$ cat src/rtl/mole_hit_judge.sv
// Whack-a-mole player-side judge: requests moles, times the reaction window, scores hits/misses.
// Optional build macro MISS_PENALTY_EN: each miss decrements the score (floored at 0).
module mole_hit_judge #(
  parameter int unsigned NUM_HOLES     = 18,
  parameter int unsigned WINDOW_CYCLES = 25_000_000,
  parameter int unsigned RESULT_CYCLES = 12_500_000,
  parameter int unsigned ROUNDS        = 16,
  parameter int unsigned SCORE_W       = 8
) (
  input  logic                 clk,
  input  logic                 reset,
  input  logic                 start,
  input  logic [NUM_HOLES-1:0] switches,
  input  logic [NUM_HOLES-1:0] mole_leds,
  output logic                 trigger,
  output logic                 hit_pulse,
  output logic                 miss_pulse,
  output logic [SCORE_W-1:0]   score,
  output logic [4:0]           round_cnt,
  output logic                 busy,
  output logic                 done
);

  localparam int unsigned WIN_W = $clog2(WINDOW_CYCLES);
  localparam int unsigned RES_W = (RESULT_CYCLES > 1) ? $clog2(RESULT_CYCLES) : 1;
  localparam logic [WIN_W-1:0] WIN_LAST = WIN_W'(WINDOW_CYCLES - 1);
  localparam logic [RES_W-1:0] RES_LAST = RES_W'(RESULT_CYCLES - 1);
  localparam logic [4:0]       ROUNDS_L = 5'(ROUNDS);

  typedef enum logic [2:0] {
    S_IDLE,
    S_ARM,
    S_SETTLE,
    S_ACTIVE,
    S_RESULT,
    S_DONE
  } state_t;

  state_t               state;
  logic [NUM_HOLES-1:0] sw_meta;
  logic [NUM_HOLES-1:0] sw_s;
  logic [NUM_HOLES-1:0] sw_prev;
  logic                 start_prev;
  logic [1:0]           settle_cnt;
  logic [WIN_W-1:0]     win_cnt;
  logic [RES_W-1:0]     res_cnt;

  logic [NUM_HOLES-1:0] tog;
  logic                 start_rise;
  logic                 is_hit;
  logic                 is_miss;

  // A toggle on the last window cycle takes priority over the timeout.
  always_comb begin
    tog        = sw_s ^ sw_prev;
    start_rise = start & ~start_prev;
    is_hit     = (tog != '0) && ((tog & ~mole_leds) == '0);
    is_miss    = ((tog != '0) && !is_hit) || ((tog == '0) && (win_cnt == WIN_LAST));
  end

  always_ff @(posedge clk or posedge reset) begin
    if (reset) begin
      state      <= S_IDLE;
      sw_meta    <= '0;
      sw_s       <= '0;
      sw_prev    <= '0;
      start_prev <= 1'b0;
      settle_cnt <= '0;
      win_cnt    <= '0;
      res_cnt    <= '0;
      trigger    <= 1'b0;
      hit_pulse  <= 1'b0;
      miss_pulse <= 1'b0;
      score      <= '0;
      round_cnt  <= '0;
      busy       <= 1'b0;
      done       <= 1'b0;
    end else begin
      sw_meta    <= switches;
      sw_s       <= sw_meta;
      sw_prev    <= sw_s;
      start_prev <= start;
      trigger    <= 1'b0;
      hit_pulse  <= 1'b0;
      miss_pulse <= 1'b0;

      case (state)
        S_IDLE, S_DONE: begin
          if (start_rise) begin
            state     <= S_ARM;
            score     <= '0;
            round_cnt <= '0;
            busy      <= 1'b1;
            done      <= 1'b0;
          end
        end

        S_ARM: begin
          state      <= S_SETTLE;
          trigger    <= 1'b1;
          settle_cnt <= '0;
          win_cnt    <= '0;
        end

        // Gives the generator time to update its display before judging.
        S_SETTLE: begin
          win_cnt <= '0;
          if (settle_cnt == 2'd2) begin
            state <= S_ACTIVE;
          end else begin
            settle_cnt <= settle_cnt + 2'd1;
          end
        end

        S_ACTIVE: begin
          if (is_hit) begin
            hit_pulse <= 1'b1;
            if (score != '1) begin
              score <= score + SCORE_W'(1);
            end
            state     <= S_RESULT;
            round_cnt <= round_cnt + 5'd1;
            res_cnt   <= '0;
          end else if (is_miss) begin
            miss_pulse <= 1'b1;
`ifdef MISS_PENALTY_EN
            if (score != '0) begin
              score <= score - SCORE_W'(1);
            end
`else
            score <= score;
`endif
            state     <= S_RESULT;
            round_cnt <= round_cnt + 5'd1;
            res_cnt   <= '0;
          end else begin
            win_cnt <= win_cnt + WIN_W'(1);
          end
        end

        S_RESULT: begin
          if (res_cnt == RES_LAST) begin
            if (round_cnt == ROUNDS_L) begin
              state <= S_DONE;
              busy  <= 1'b0;
              done  <= 1'b1;
            end else begin
              state <= S_ARM;
            end
          end else begin
            res_cnt <= res_cnt + RES_W'(1);
          end
        end

        default: begin
          state <= S_IDLE;
        end
      endcase
    end
  end

endmodule

$ cat config.mk
export PLATFORM = ihp-sg13g2
export DESIGN_NAME = mole_hit_judge
export DESIGN_NICKNAME = d
export VERILOG_FILES = /design/src/rtl/mole_hit_judge.sv
export SDC_FILE = /design/constraint.sdc
export NUM_CORES = 1
export LEC_CHECK = 0
export BUFFER_PORTS_ARGS = -buffer_cell sg13g2_buf_2
export CORE_AREA = 22 22 160 163
export DETAILED_ROUTE_END_ITERATION = 8
export DIE_AREA = 0 0 182 185
export PLACE_DENSITY_LB_ADDON = 0.08
export SLEW_MARGIN = 20
export SYNTH_ARGS = -nofsm -noshare
export SYNTH_HDL_FRONTEND = slang
export SYNTH_SLANG_ARGS = --single-unit
$ cat constraint.sdc
create_clock -name clk -period 4.8 [get_ports clk]
set_clock_uncertainty 0.1 [all_clocks]
set_input_delay 0.96 -clock clk [delete_from_list [all_inputs] [get_ports clk]]
set_output_delay 0.96 -clock clk [all_outputs]
set_load 0.02 [all_outputs]
After elaboration in Yosys (flattened, before gate mapping). Index checks and enable logic that the tools add are counted. W data, S select, Z words.

Add/subtract/negate cells: 5. Eq/ne operators: 21. Muxes and demuxes: 38. Bitwise gates (word level): 5. Reduce and logical (&&, ||, !) cells: 23.

Operator list (number): $mux W24 (3); $mux W25 (2); $pmux W25 S2 (1); $pmux W24 S2 (1); $logic_not A18 Y1 (2); $add A25 B1 Y25 const B (1); $eq A25 B25 Y1 const B (1); $add A24 B1 Y24 const B (1); $eq A24 B24 Y1 const B (1); $mux W8 (3); $ne A2 B2 Y1 const B (10); $and A18 B18 Y18 (1); $mux W3 (6); $not A18 Y18 (1); $reduce_bool A18 Y1 (1); $xor A18 B18 Y18 (1); $pmux W8 S2 (1); $mux W5 (3); $pmux W3 S5 (1); $mux W1 (12); $reduce_and A4 Y1 (3); $pmux W5 S2 (1); $reduce_bool A2 Y1 (5); $reduce_and A3 Y1 (3); 21 further kinds (27).

Bits in registers: 127. Input bits: 39. Output and inout bits: 18. Word-level logic and storage cells: 107.

Longest topological paths before layout. Gate-level depths: netlist (run 1).

Depth in word-level cells: 10. Mapped depth: 10. Mapped depth without buffers: 7.

Worst setup path before layout (run 1). OpenSTA, ideal clock, no wires.

Kind: input to register. From: input port mole_leds[12]. To: register win_cnt[7]. Setup time: 0.122 ns. Arrival: 2.044 ns. Data required time: 4.578 ns. Path slack: 2.534 ns. Cell stages on the path: 8. Path buffers: 1. Cells stage by stage: inv_1 > a22oi_1 > nand4_1 > nor4_2 > buf_8 > nand4_1 > xor2_1 > nor2_1.

Longest elaborated chain between the ends: 9. Elaborated cells on any way between the ends: 10. Those cells by class: eq/ne (2); bitwise (2); reduce/logical (6).

Ends and longest elaborated chain: from (decl) (RTL line 14) `input logic [NUM_HOLES-1:0] mole_leds,`; $not A18 Y18 * (RTL line 57) `is_hit = (tog != '0) && ((tog & ~mole_leds) == '0);`; $and A18 B18 Y18 * (RTL line 57); $logic_not A18 Y1 * (RTL line 57); $logic_and A1 B1 Y1 * (RTL line 57); $logic_not A1 Y1 (RTL line 58) `is_miss = ((tog != '0) && !is_hit) || ((tog == '0) && (win_cnt == WIN_LAST));`; $logic_and A1 B1 Y1 (RTL line 58); $logic_or A1 B1 Y1 (RTL line 58); $ne A2 B2 Y1 (no line); $reduce_and A3 Y1 (no line) *; to (signal assigned) (RTL line 137) `win_cnt <= win_cnt + WIN_W'(1);`; to (decl) (RTL line 45) `logic [WIN_W-1:0] win_cnt;`.

Mark *: on every way between the ends. The rest lies on a longest branch, timed or not. A chain may end at the register's enable or synchronous reset.

Worst setup path after layout (run 1).
From: input port mole_leds[17]. To: register score[2].

Longest elaborated chain between the ends: 6.

Ends and longest elaborated chain: $not A18 Y18 (RTL line 57); $and A18 B18 Y18 (RTL line 57); $logic_not A18 Y1 (RTL line 57); $logic_and A1 B1 Y1 (RTL line 57); $ne A2 B2 Y1 (no line); $reduce_and A4 Y1 (no line); to (signal assigned) (RTL line 119) `score <= score + SCORE_W'(1);`; to (signal assigned) (RTL line 131) `score <= score;`; to (decl) (RTL line 18) `output logic [SCORE_W-1:0] score,`.

Every way passes these cells.

==> results of run 1 <==
cell type report:
| class | instances | area (sq um) |
|---|---|---|
| Sequential cell | 127 | 6222 |
| Clock inverter | 1 | 5.443 |
| Multi-Input combinational cell | 354 | 3649 |
| Inverter | 26 | 143.3 |
| Clock buffer | 49 | 1504 |
| Fill cell | 955 | 6938 |
| Timing Repair Buffer | 97 | 805.6 |
through the flow:
stage / cells / util (%) / hold WS [ns] / total power, mW / setup slack [ns]
3_3_place_gp: 604 / 56.15 / 0.08397 / 1.892 / 2.199
2_1_floorplan: 531 / - / 0.08358 / 1.792 / 1.360
3_5_place_dp: 604 / 56.15 / 0.08422 / 1.900 / 2.172
6_report: 654 / 63.99 / 0.08976 / 3.253 / 2.530
4_1_cts: 654 / 63.99 / 0.09015 / 3.273 / 2.555
5_1_grt: 654 / 63.99 / 0.09382 / 3.370 / 2.399
placed cells by master, fill, tap and decap left out, drive strengths merged, types with 7 or more instances in the layout:
master and count:
a21oi 21, nor2 50, and3 10, nor2b 9
or3 7, xor2 38, nand4 27, nor4 14
o21ai 44, xnor2 11, buf 146, and2 11
nand3 20, a22oi 10, dfrbpq 127, nand2b 16
nor3 11, nand2 30, inv 27
sequential cells by signal, indices dropped and copies added (netlist names):
name,cells
round_cnt,5
sw_meta,18
done,1
miss_pulse,1
settle_cnt,2
state,3
start_prev,1
sw_prev,18
win_cnt,25
busy,1
score,8
res_cnt,24
trigger,1
sw_s,18
hit_pulse,1
worst min-delay path by stage:
stage                to  slack (ns)  depth (start not counted)
5_1_grt        sw_s[16]        0.09                          0
3_3_place_gp    sw_s[2]        0.08                          0
6_report        sw_s[7]        0.09                          0
4_1_cts         sw_s[7]        0.09                          0
2_1_floorplan   sw_s[0]        0.08                          0
3_5_place_dp    sw_s[2]        0.08                          0
logic make-up after synthesis:
family,count (synthesis),share of synthesized area [%]
buf+inv,50,3.615
xor+xnor,49,6.946
flops,127,60.76
mux,5,0.8859
compound gates,80,7.491
simple gates,220,20.31
power by group through the flow:
| stage | clock, mW | sequential, mW | combinational, mW |
|---|---|---|---|
| 6_report | 1.37 | 1.56 | 0.325 |
| 5_1_grt | 1.44 | 1.57 | 0.366 |
| 4_1_cts | 1.38 | 1.56 | 0.330 |
| 3_5_place_dp | 0 | 1.57 | 0.328 |
| 3_3_place_gp | 0 | 1.57 | 0.322 |
| 2_1_floorplan | 0 | 1.58 | 0.211 |
per-layer routing:
layer   vias to the layer above  track usage, %  wire length [um]
Metal1                     2181               -                 -
Metal2                     1878           17.56              8731
Metal3                       75           11.12              7552
Metal4                        2         0.06837               417
Metal5                        -               0                 0
==> summary.md, run 1 <==
| Metric | Value |
|---|---|
| Share of total power in combinational logic | `10.0%` |
| Max_cap viols | `0` |
| Worst Hold Launch | `sw_meta[7]` |
| Critical R2R Launch | `sw_s[14]` |
| Sinks on the clock net | `127` |
| Initial Utilization | `between 50 and 60%` |
| Io pins | `57` |
| Vias per std cell | `6.324` |
| Outcome | `finished with violations` |
| DRT Wirelength | `16.70 mm` |
| Switching Fraction | `19.13%` |
| Net Switching | `622.5 uW` |
| Core Area | `19,270 sq um` |
| Drt drc | `0` |
| Final Critical Period | `2.270 ns` |
| Slew Viols, Final | `0` |
| TritonCTS buffer count | `49` |
| Dominant cell by count in the synthesized netlist | `dfrbpq_1` |
| Relative slew slack | `between 70% and 80%` |
| Register area share after synthesis | `60.76%` |
| GR Overflow Total | `0` |
| # rows | `37` |
| Wire per inst | `25.54 um` |
| CTS Root Cell | `buf_8` |
| Yosys reg bits | `127` |
| Peak supply drop | `a little over 3 mV` |
| Top-area cell type share of the netlist area | `60.76%` |
| Detailed Place HPWL | `between 10 and 15 mm` |
| Die area | `33,670 sq um` |
| TritonCTS clock tree | `built` |
| Final Hold Viols | `0` |
| Max-fanout violation count | `1` |
| CP startpoint kind | `input port` |
| Worst R2R Setup Slack | `2.73 ns` |
| Worst-path clk slew | `approximately 0.02 ns` |
| N_taps | `0` |
| Setup TNS | `0 ns` |
| Cell leakage power | `~520 nW` |
| Most instantiated cells after synthesis | `127 x dfrbpq_1, 48 x nor2_1, 44 x o21ai_1` |
| Final net count | `between 600 and 700` |
| Max frequency | `between 400 and 500 MHz` |
| Top FF cell, synth | `dfrbpq_1` |
| Avg Cell Area, Syn | `19.29 sq um` |
| Placer Congestion | `about 0.52` |
| Vias | `4,136` |
| Post-route design area | `12,330 sq um` |
| Die W | `182 um` |
| # diodes | `0` |
| Library cells used by synthesis | `33` |
| Crit Path Category | `in2reg` |
| CTS Hold Bufs | `0` |
| Synthesized Nets | `570` |
| Area leader, netlist | `dfrbpq_1` |
| 1st-iter DRT viols | `151` |
| Failing checks | `max-fanout violations` |
| Largest cells by area after synthesis | `dfrbpq_1 61%, xor2_1 5.4%, o21ai_1 3.9%, nor2_1 3.4%, nand4_1 2.9%` |
| Layout area overhead | `20.39%` |
| Post-Syn Instances | `531` |
| Slew @ Worst Pin | `0.5298 ns` |
| Worst setup endpoint | `score[2]` |
| PwrDens | `approximately 260 nW/um^2` |
| Mapped Area | `just over 10,000 sq um` |
| TritonRoute pass-1 iters | `4` |
| Final period utilization | `47.30%` |
| First-pass GRT wire length | `around 27 mm` |
| CP most frequent cell | `buf_1` |
| Worst setup EP type | `flop` |
| Crit-path cells | `buf_2, inv_1, a22oi_1, nand4_1, nor4_2, buf_1, buf_1, a21oi_2, nand2b_1, a21o_1` |
| WP buf/inv | `4` |
| Setup violations, final | `0` |
| Pint | `2.630 mW` |
| Htree depth | `5` |
| Placed inst area | `10,820 sq um` |
| Worst-Skew Late Latency | `0.36 ns` |
| CP startpoint | `mole_leds[17]` |
| Delay-heaviest family, CP | `simple AND/OR/NAND/NOR gates` |
| CTS resizes | `0` |
| Reg-to-reg endpoint | `res_cnt[16]` |
| Die height | `185 um` |
| Register share of total power | `48.0%` |
| Critical Path Fanout Max | `8` |
| Syn. warnings | `1` |
| Initial antenna violation count | `0` |
| Largest net degree at the start of global routing | `17` |
| Max Buffers Root-to-Sink | `3` |
| Clock Power Share | `42.0%` |
| Post-CTS Setup Inserts | `0` |
| Post-DRT Antenna Nets | `0` |
| Critical path's largest stage delay | `0.26 ns` |
| Fraction of layout cells with a size suffix above 1 | `17.58%` |
| Vias in the first global route | `4,341` |
| Port buffer count | `56` |
| Worst Path Arrival | `2.41 ns` |
| GR Util All Layers | `6.984%` |
| Worst r2r path cells | `10` |
| Max stage delay cell, worst path | `nand4_1` |
| Min-Delay Path Class | `reg2reg` |
| Crit path required time | `a little under 5 ns` |
| RSZ-0062 raised after global routing | `no` |
| Crit path depth | `10` |
(Power assumes the default switching activity.)
==> run 2: changes to the inputs <==
clock period = 2.3 ns   (was 4.8 ns; I/O delays follow)
==> run 2 against run 1 <==
  * The run still ends with max-fanout violations unresolved
  * Via count up 0.82%
  * Design area increased by 0.44%
  * Power grew 110%
  * Setup slack got worse by 2.2 ns
  * Clock power up 110%
  * Core utilization grew 0.28 points
  * Routed wire length up 1.3%
  * Sequential share of layout area fell by 0.22 points
  * First-iteration DRC count grew 18%
  * Combinational power increased by 110%
  * Largest cell class unchanged
  * Largest power group unchanged
==> summary.md, run 2 (synthesis results as in run 1) <==
| Metric | Value |
|---|---|
| Worst-Skew Late Latency | `~0.36 ns` |
| Cell leakage power | `~520 nW` |
| Initial Utilization | `between 50% and 60%` |
| Worst Hold Depth | `1` |
| Max stage delay cell, worst path | `a21oi_1` |
| CTS resizes | `0` |
| Most common cell after layout, fill and taps aside | `dfrbpq_1` |
| Worst Path Arrival | `2.07 ns` |
| Final Hold Viols | `0` |
| Min-Delay Path Class | `in2reg` |
| Die W | `182 um` |
| Metal3 WL | `~7.6 mm` |
| Final net count | `700` |
| Port buffer count | `56` |
| CTS Root Cell | `buf_8` |
| Cells after DPL | `610` |
| Post-CTS Setup Inserts | `0` |
| N_taps | `0` |
| DRT Wirelength | `16.92 mm` |
| Length of routed Metal4 wiring | `229 um` |
| # diodes | `0` |
| Outcome | `finished with violations` |
| Post-DRT Antenna Nets | `0` |
| Drt drc | `0` |
| Detailed Place HPWL | `12.34 mm` |
| Peak supply drop | `7.212 mV` |
| CTS Hold Bufs | `0` |
| Critical path's largest stage delay | `0.31 ns` |
| GR Util All Layers | `7.075%` |
| Max-fanout violation count | `1` |
| Vias in the first global route | `4,290` |
| Crit Path Category | `reg2reg` |
| WL Metal2 | `9.125 mm` |
| PwrDens | `549.9 nW/um^2` |
| Worst-path clk slew | `0.02 ns` |
| Vias | `4,170` |
| Biggest registers after layout | `win_cnt: 25 flops, res_cnt: 24 flops` |
| Post-route design area | `about 12,000 sq um` |
| TritonCTS clock tree | `built` |
| Die area | `33,670 sq um` |
| Fraction of layout cells with a size suffix above 1 | `18.33%` |
| Final std cells w/o fill | `660` |
| Max frequency | `519.3 MHz` |
| Failing checks | `max-fanout violations` |
| Max_cap viols | `0` |
| # rows | `37` |
| Commonest non-fill, non-tap cells in the layout | `127 x dfrbpq_1, 61 x buf_2, 48 x nor2_1` |
| Layout area overhead | `20.93%` |
| Crit path required time | `2.44 ns` |
| CP startpoint kind | `flop` |
| Sinks on the clock net | `127` |
| Largest net degree at the start of global routing | `17` |
| Io pins | `57` |
| Slew Viols, Final | `0` |
| Final Critical Period | `1.926 ns` |
| # fillers | `between 900 and 1,000` |
| Slew @ Worst Pin | `approximately 0.30 ns` |
| Worst r2r path cells | `9` |
| RSZ-0062 raised after global routing | `no` |
| Max reg flops | `25` |
| TritonCTS buffer count | `49` |
| DR top layer | `Metal4` |
| Setup violations, final | `0` |
| Worst setup EP type | `flop` |
| TritonRoute pass-1 iters | `4` |
| 1st-iter DRT viols | `around 180` |
| Largest Register | `win_cnt` |
| Core Area | `19,270 sq um` |
| Critical Path Fanout Max | `6` |
| Wire per inst | `between 20 and 30 um` |
| First-pass GRT wire length | `27.37 mm` |
| Final period utilization | `between 80% and 90%` |
| Placed inst area | `10,870 sq um` |
| Max Buffers Root-to-Sink | `3` |
| Initial antenna violation count | `0` |
| Crit-path cells | `xor2_1, or2_2, nor4_1, buf_1, nand3_1, a21oi_1, buf_1, a21o_1, a21o_1` |
| Relative slew slack | `87.95%` |
| Placer Congestion | `0.5211` |
| Htree depth | `5` |
| Vias per std cell | `6.318` |
| Die height | `185 um` |
| GR Overflow Total | `0` |
| Setup TNS | `0 ns` |
-- run 2: layout make-up --
cell class              count  area [sq um]  area share (%)
flip-flops and latches    127          6222           50.24
multi-input cells         354          3649           29.47
clock buffers              49          1504           12.15
repair buffers            103         858.2           6.930
inverters                  26         145.2           1.172
clock inverters             1         5.443         0.04396
-- run 2: per-stage QoR --
stage          util (%)  worst slack (ns)  power (mW)  hold slack (ns)
2_1_floorplan         -            0.4198       3.727          0.08358
3_3_place_gp      56.44            0.3011       3.952          0.08396
3_5_place_dp      56.44            0.2839       3.962          0.08422
4_1_cts           64.27            0.3710       6.844          0.06564
5_1_grt           64.27            0.2022       7.045          0.04984
6_report          64.27            0.3742       6.809          0.08514
-- run 2: path summary, 6_finish.rpt --
kind	slack [ns]	startpoint	endpoint
setup / recovery	0.37	sw_s[14]	res_cnt[18]
hold / removal	0.09	switches[5]	sw_meta[5]
setup reg to reg	0.37	sw_s[14]	res_cnt[18]
hold reg to reg	0.09	sw_meta[7]	sw_s[7]
max in group asynchronous	1.26	reset	win_cnt[20]
min in group asynchronous	0.38	reset	sw_prev[16]
-- run 2: critical path, delay by kind of cell, from the launching register on --
kind	cells	cell delay (ns)
compound gates	3	0.52
xor+xnor	1	0.11
buf+inv	2	0.37
flops	1	0.18
simple gates	3	0.53
-- run 2: layer usage --
metal   vias up  track usage, %
Metal3       68           11.04
Metal1     2188               -
Metal2     1914           18.16
Metal4        0               0
Metal5        -               0
-- run 2: report_power, final --
group | internal, mW | total [mW] | switching [mW]
sequential | 3.17 | 3.26 | 0.0915
combinational | 0.258 | 0.685 | 0.427
clock | 2.06 | 2.86 | 0.803
total | 5.49 | 6.81 | 1.32
==> run 3: changes to the inputs <==
ABC_AREA = 1   (was unset)
CORE_AREA = 22 22 158 161   (was 22 22 160 163)
DIE_AREA = 0 0 180 183   (was 0 0 182 185)
clock period = 1.85 ns   (was 2.3 ns; I/O delays follow)
==> run 3 against run 2 <==
  * The run still ends with max-fanout violations unresolved
  * Clock-buffer cell count unchanged
  * Synthesized cell count up 6.0%
  * Flip-flop and latch count unchanged
  * Sequential power up 33%
  * First-iteration DRC count down 24%
==> summary.md, run 3 <==
| Metric | Value |
|---|---|
| GR Overflow Total | `0` |
| RSZ-0062 raised after global routing | `yes` |
| Commonest non-fill, non-tap cells in the layout | `124 x dfrbpq_1, 93 x buf_1, 75 x inv_1` |
| # rows | `36` |
| Worst Hold Launch | `sw_meta[16]` |
| Post-DRT Antenna Nets | `0` |
| Outcome | `finished with violations` |
| Clock Power Share | `a little over a quarter` |
| Critical Path Fanout Max | `5` |
| Setup violations, final | `0` |
| Die height | `183 um` |
| Dominant cell by count in the synthesized netlist | `dfrbpq_1` |
| Net Switching | `1.731 mW` |
| Register share of total power | `56.5%` |
| Max_cap viols | `0` |
| GR Util All Layers | `7.038%` |
| Post-Syn Instances | `~560` |
| Area leader, netlist | `dfrbpq_1` |
| Final Critical Period | `around 1.8 ns` |
| Slew @ Worst Pin | `0.2530 ns` |
| Share of total power in combinational logic | `between 10% and 20%` |
| First-pass GRT wire length | `~28 mm` |
| CP startpoint | `sw_s[7]` |
| Final Hold Viols | `0` |
| Critical R2R Launch | `sw_s[7]` |
| Relative slew slack | `between 80% and 90%` |
| Crit path required time | `2.04 ns` |
| WL Metal2 | `9.879 mm` |
| Initial Utilization | `54.19%` |
| Layout area overhead | `26.77%` |
| Final period utilization | `99.69%` |
| Failing checks | `max-fanout violations` |
| DRT Wirelength | `17.52 mm` |
| Most instantiated cells after synthesis | `127 x dfrbpq_1, 79 x inv_1, 53 x nor2_1` |
| Worst setup EP type | `flop` |
| Min-Delay Path Class | `reg2reg` |
| Slew Viols, Final | `0` |
| TritonCTS buffer count | `49` |
| Biggest registers after layout | `win_cnt: 25 flops, res_cnt: 24 flops` |
| Worst R2R Setup Slack | `between 0.005 and 0.006 ns` |
| Vias in the first global route | `4,618` |
| Worst setup margin | `0.005803 ns` |
| Register area share after synthesis | `62.11%` |
| Largest net degree at the start of global routing | `17` |
| Vias per std cell | `5.658` |
| Initial antenna violation count | `0` |
| Drt drc | `0` |
| Die area | `32,940 sq um` |
| Yosys reg bits | `127` |
| Wire per inst | `22.12 um` |
| Syn. warnings | `1` |
| Placed inst area | `11,080 sq um` |
| 1st-iter DRT viols | `136` |
| Cell leakage power | `441.3 nW` |
| TritonRoute pass-1 iters | `4` |
| Max Buffers Root-to-Sink | `3` |
| Post-route design area | `12,700 sq um` |
| Metal3 WL | `7.253 mm` |
| Max frequency | `542.2 MHz` |
| Worst r2r path cells | `14` |
| Io pins | `57` |
| Largest Register | `win_cnt` |
| Top-area cell type share of the netlist area | `between 60% and 70%` |
| Max-fanout violation count | `1` |
| Crit Path Category | `reg2reg` |
| Reg-to-reg endpoint | `res_cnt[7]` |
| Switching Fraction | `22.60%` |
| Dpl ws | `-0.06338 ns` |
| Placer Congestion | `0.5083` |
| Top FF cell, synth | `dfrbpq_1` |
| Port buffer count | `56` |
| Htree depth | `5` |
| Fraction of layout cells with a size suffix above 1 | `24.75%` |
| Most common cell after layout, fill and taps aside | `dfrbpq_1` |
| # diodes | `0` |
| Worst Path Arrival | `2.03 ns` |
| Worst setup endpoint | `res_cnt[7]` |
| Detailed Place HPWL | `12.64 mm` |
| N_taps | `0` |
| Vias | `4,481` |
| PwrDens | `603.2 nW/um^2` |
| Worst-Skew Late Latency | `approximately 0.42 ns` |
| Peak supply drop | `8.398 mV` |
| Max reg flops | `25` |
| Mapped Area | `~10,000 sq um` |
| TritonCTS clock tree | `built` |
| CTS Root Cell | `buf_4` |
| Largest cells by area after synthesis | `dfrbpq_1 62%, inv_1 4.3%, o21ai_1 4.0%, nor2_1 3.8%, nand2_1 3.0%` |
| Pint | `5.928 mW` |
| Sinks on the clock net | `127` |
| Worst-path clk slew | `0.04 ns` |
| Die W | `180 um` |
| Length of routed Metal4 wiring | `384 um` |
| # fillers | `874` |
| Synthesized Nets | `between 600 and 700` |
| Final net count | `832` |
| Avg Cell Area, Syn | `17.79 sq um` |
| Library cells used by synthesis | `31` |
| CP startpoint kind | `flop` |
| Core Area | `about 18,000 sq um` |
-- run 3: cell count changes in the layout (fill, tap and decap cells not counted), moves of 9 or more --
| cell | previous run | this run |
|---|---|---|
| buf_1 | 42 | 93 |
| inv_1 | 25 | 75 |
| buf_4 | 0 | 36 |
| xor2_1 | 38 | 9 |
| dlygate4sd3_1 | 0 | 19 |
| buf_16 | 16 | 0 |
| buf_8 | 33 | 17 |
| nand4_1 | 27 | 12 |
| nand2_2 | 2 | 16 |
| nor3_2 | 0 | 14 |
| nor2_2 | 2 | 14 |
| nor3_1 | 11 | 22 |
| buf_2 | 61 | 71 |
| and2_1 | 11 | 2 |
-- run 3: power groups by stage --
stage / logic, mW / registers, mW / clock network (mW)
6_report: 1.30 / 4.32 / 2.04
5_1_grt: 1.46 / 4.36 / 2.20
4_1_cts: 1.23 / 4.32 / 2.07
3_5_place_dp: 1.19 / 4.36 / 0
3_3_place_gp: 1.17 / 4.35 / 0
2_1_floorplan: 0.706 / 4.38 / 0
-- run 3: worst min-delay path by stage --
stage	end	slack, ns	depth (start not counted)
CTS	sw_s[5]	0.09	0
finish	sw_s[16]	0.09	0
global placement	sw_s[5]	0.08	0
floorplan	sw_s[0]	0.08	0
global route	sw_s[2]	0.09	0
detailed placement	sw_s[10]	0.08	0
-- run 3: worst max-delay path, stage by stage (launching register included) --
cell and delay [ns]:
dfrbpq_2 0.19, xnor2_1 0.12, nor2_2 0.06, nor2_2 0.05, nand3_1 0.10, nor4_2 0.25
nand2_2 0.11, buf_1 0.09, nor4_2 0.18, buf_1 0.13, nor2_2 0.07, inv_2 0.06
buf_2 0.08, a22oi_1 0.05, a21oi_1 0.09
-- run 3: kinds of logic after synthesis --
logic type,count (synthesis),share of synthesized area (%)
simple gates,245,22.15
flops,127,62.11
buf+inv,90,5.271
compound gates,79,7.281
xor+xnor,22,3.188
-- run 3: through the flow --
step           setup TNS, ns  hold slack (ns)  util, %  std cells  total power, mW
2_1_floorplan              0          0.08358        -        563            5.085
6_report                   0          0.09180    68.70        792            7.660
3_5_place_dp         -0.6685          0.08422    59.94        693            5.554
5_1_grt               -3.450          0.09458    68.70        792            8.014
4_1_cts                    0          0.09182    66.32        763            7.616
3_3_place_gp               0          0.08374    59.86        691            5.518
-- run 3: cell type report --
| type | instances | area, sq um | area share [%] |
|---|---|---|---|
| clock buffers | 49 | 856.4 | 6.744 |
| clock inverters | 1 | 5.443 | 0.04286 |
| repair buffers | 187 | 1696 | 13.36 |
| flip-flops and latches | 127 | 6227 | 49.04 |
| multi-input cells | 346 | 3453 | 27.19 |
| inverters | 82 | 460.9 | 3.629 |
-- run 3: timing repair --
action | in CTS | in global routing
resized for setup | 0 | 55
hold endpoints to repair | 19 | 0
pin swaps | 0 | 30
hold buffers | 19 | 0
setup buffers | 1 | 30
endpoints found under the setup margin | 1 | 59
-- run 3: layer usage --
| metal | GRT usage [%] | vias up | part of all wire (%) |
|---|---|---|---|
| Metal5 | 0 | - | 0 |
| Metal4 | 0 | 0 | 2.2 |
| Metal3 | 10.82 | 76 | 41 |
| Metal2 | 18.27 | 1998 | 56 |
| Metal1 | - | 2407 | - |
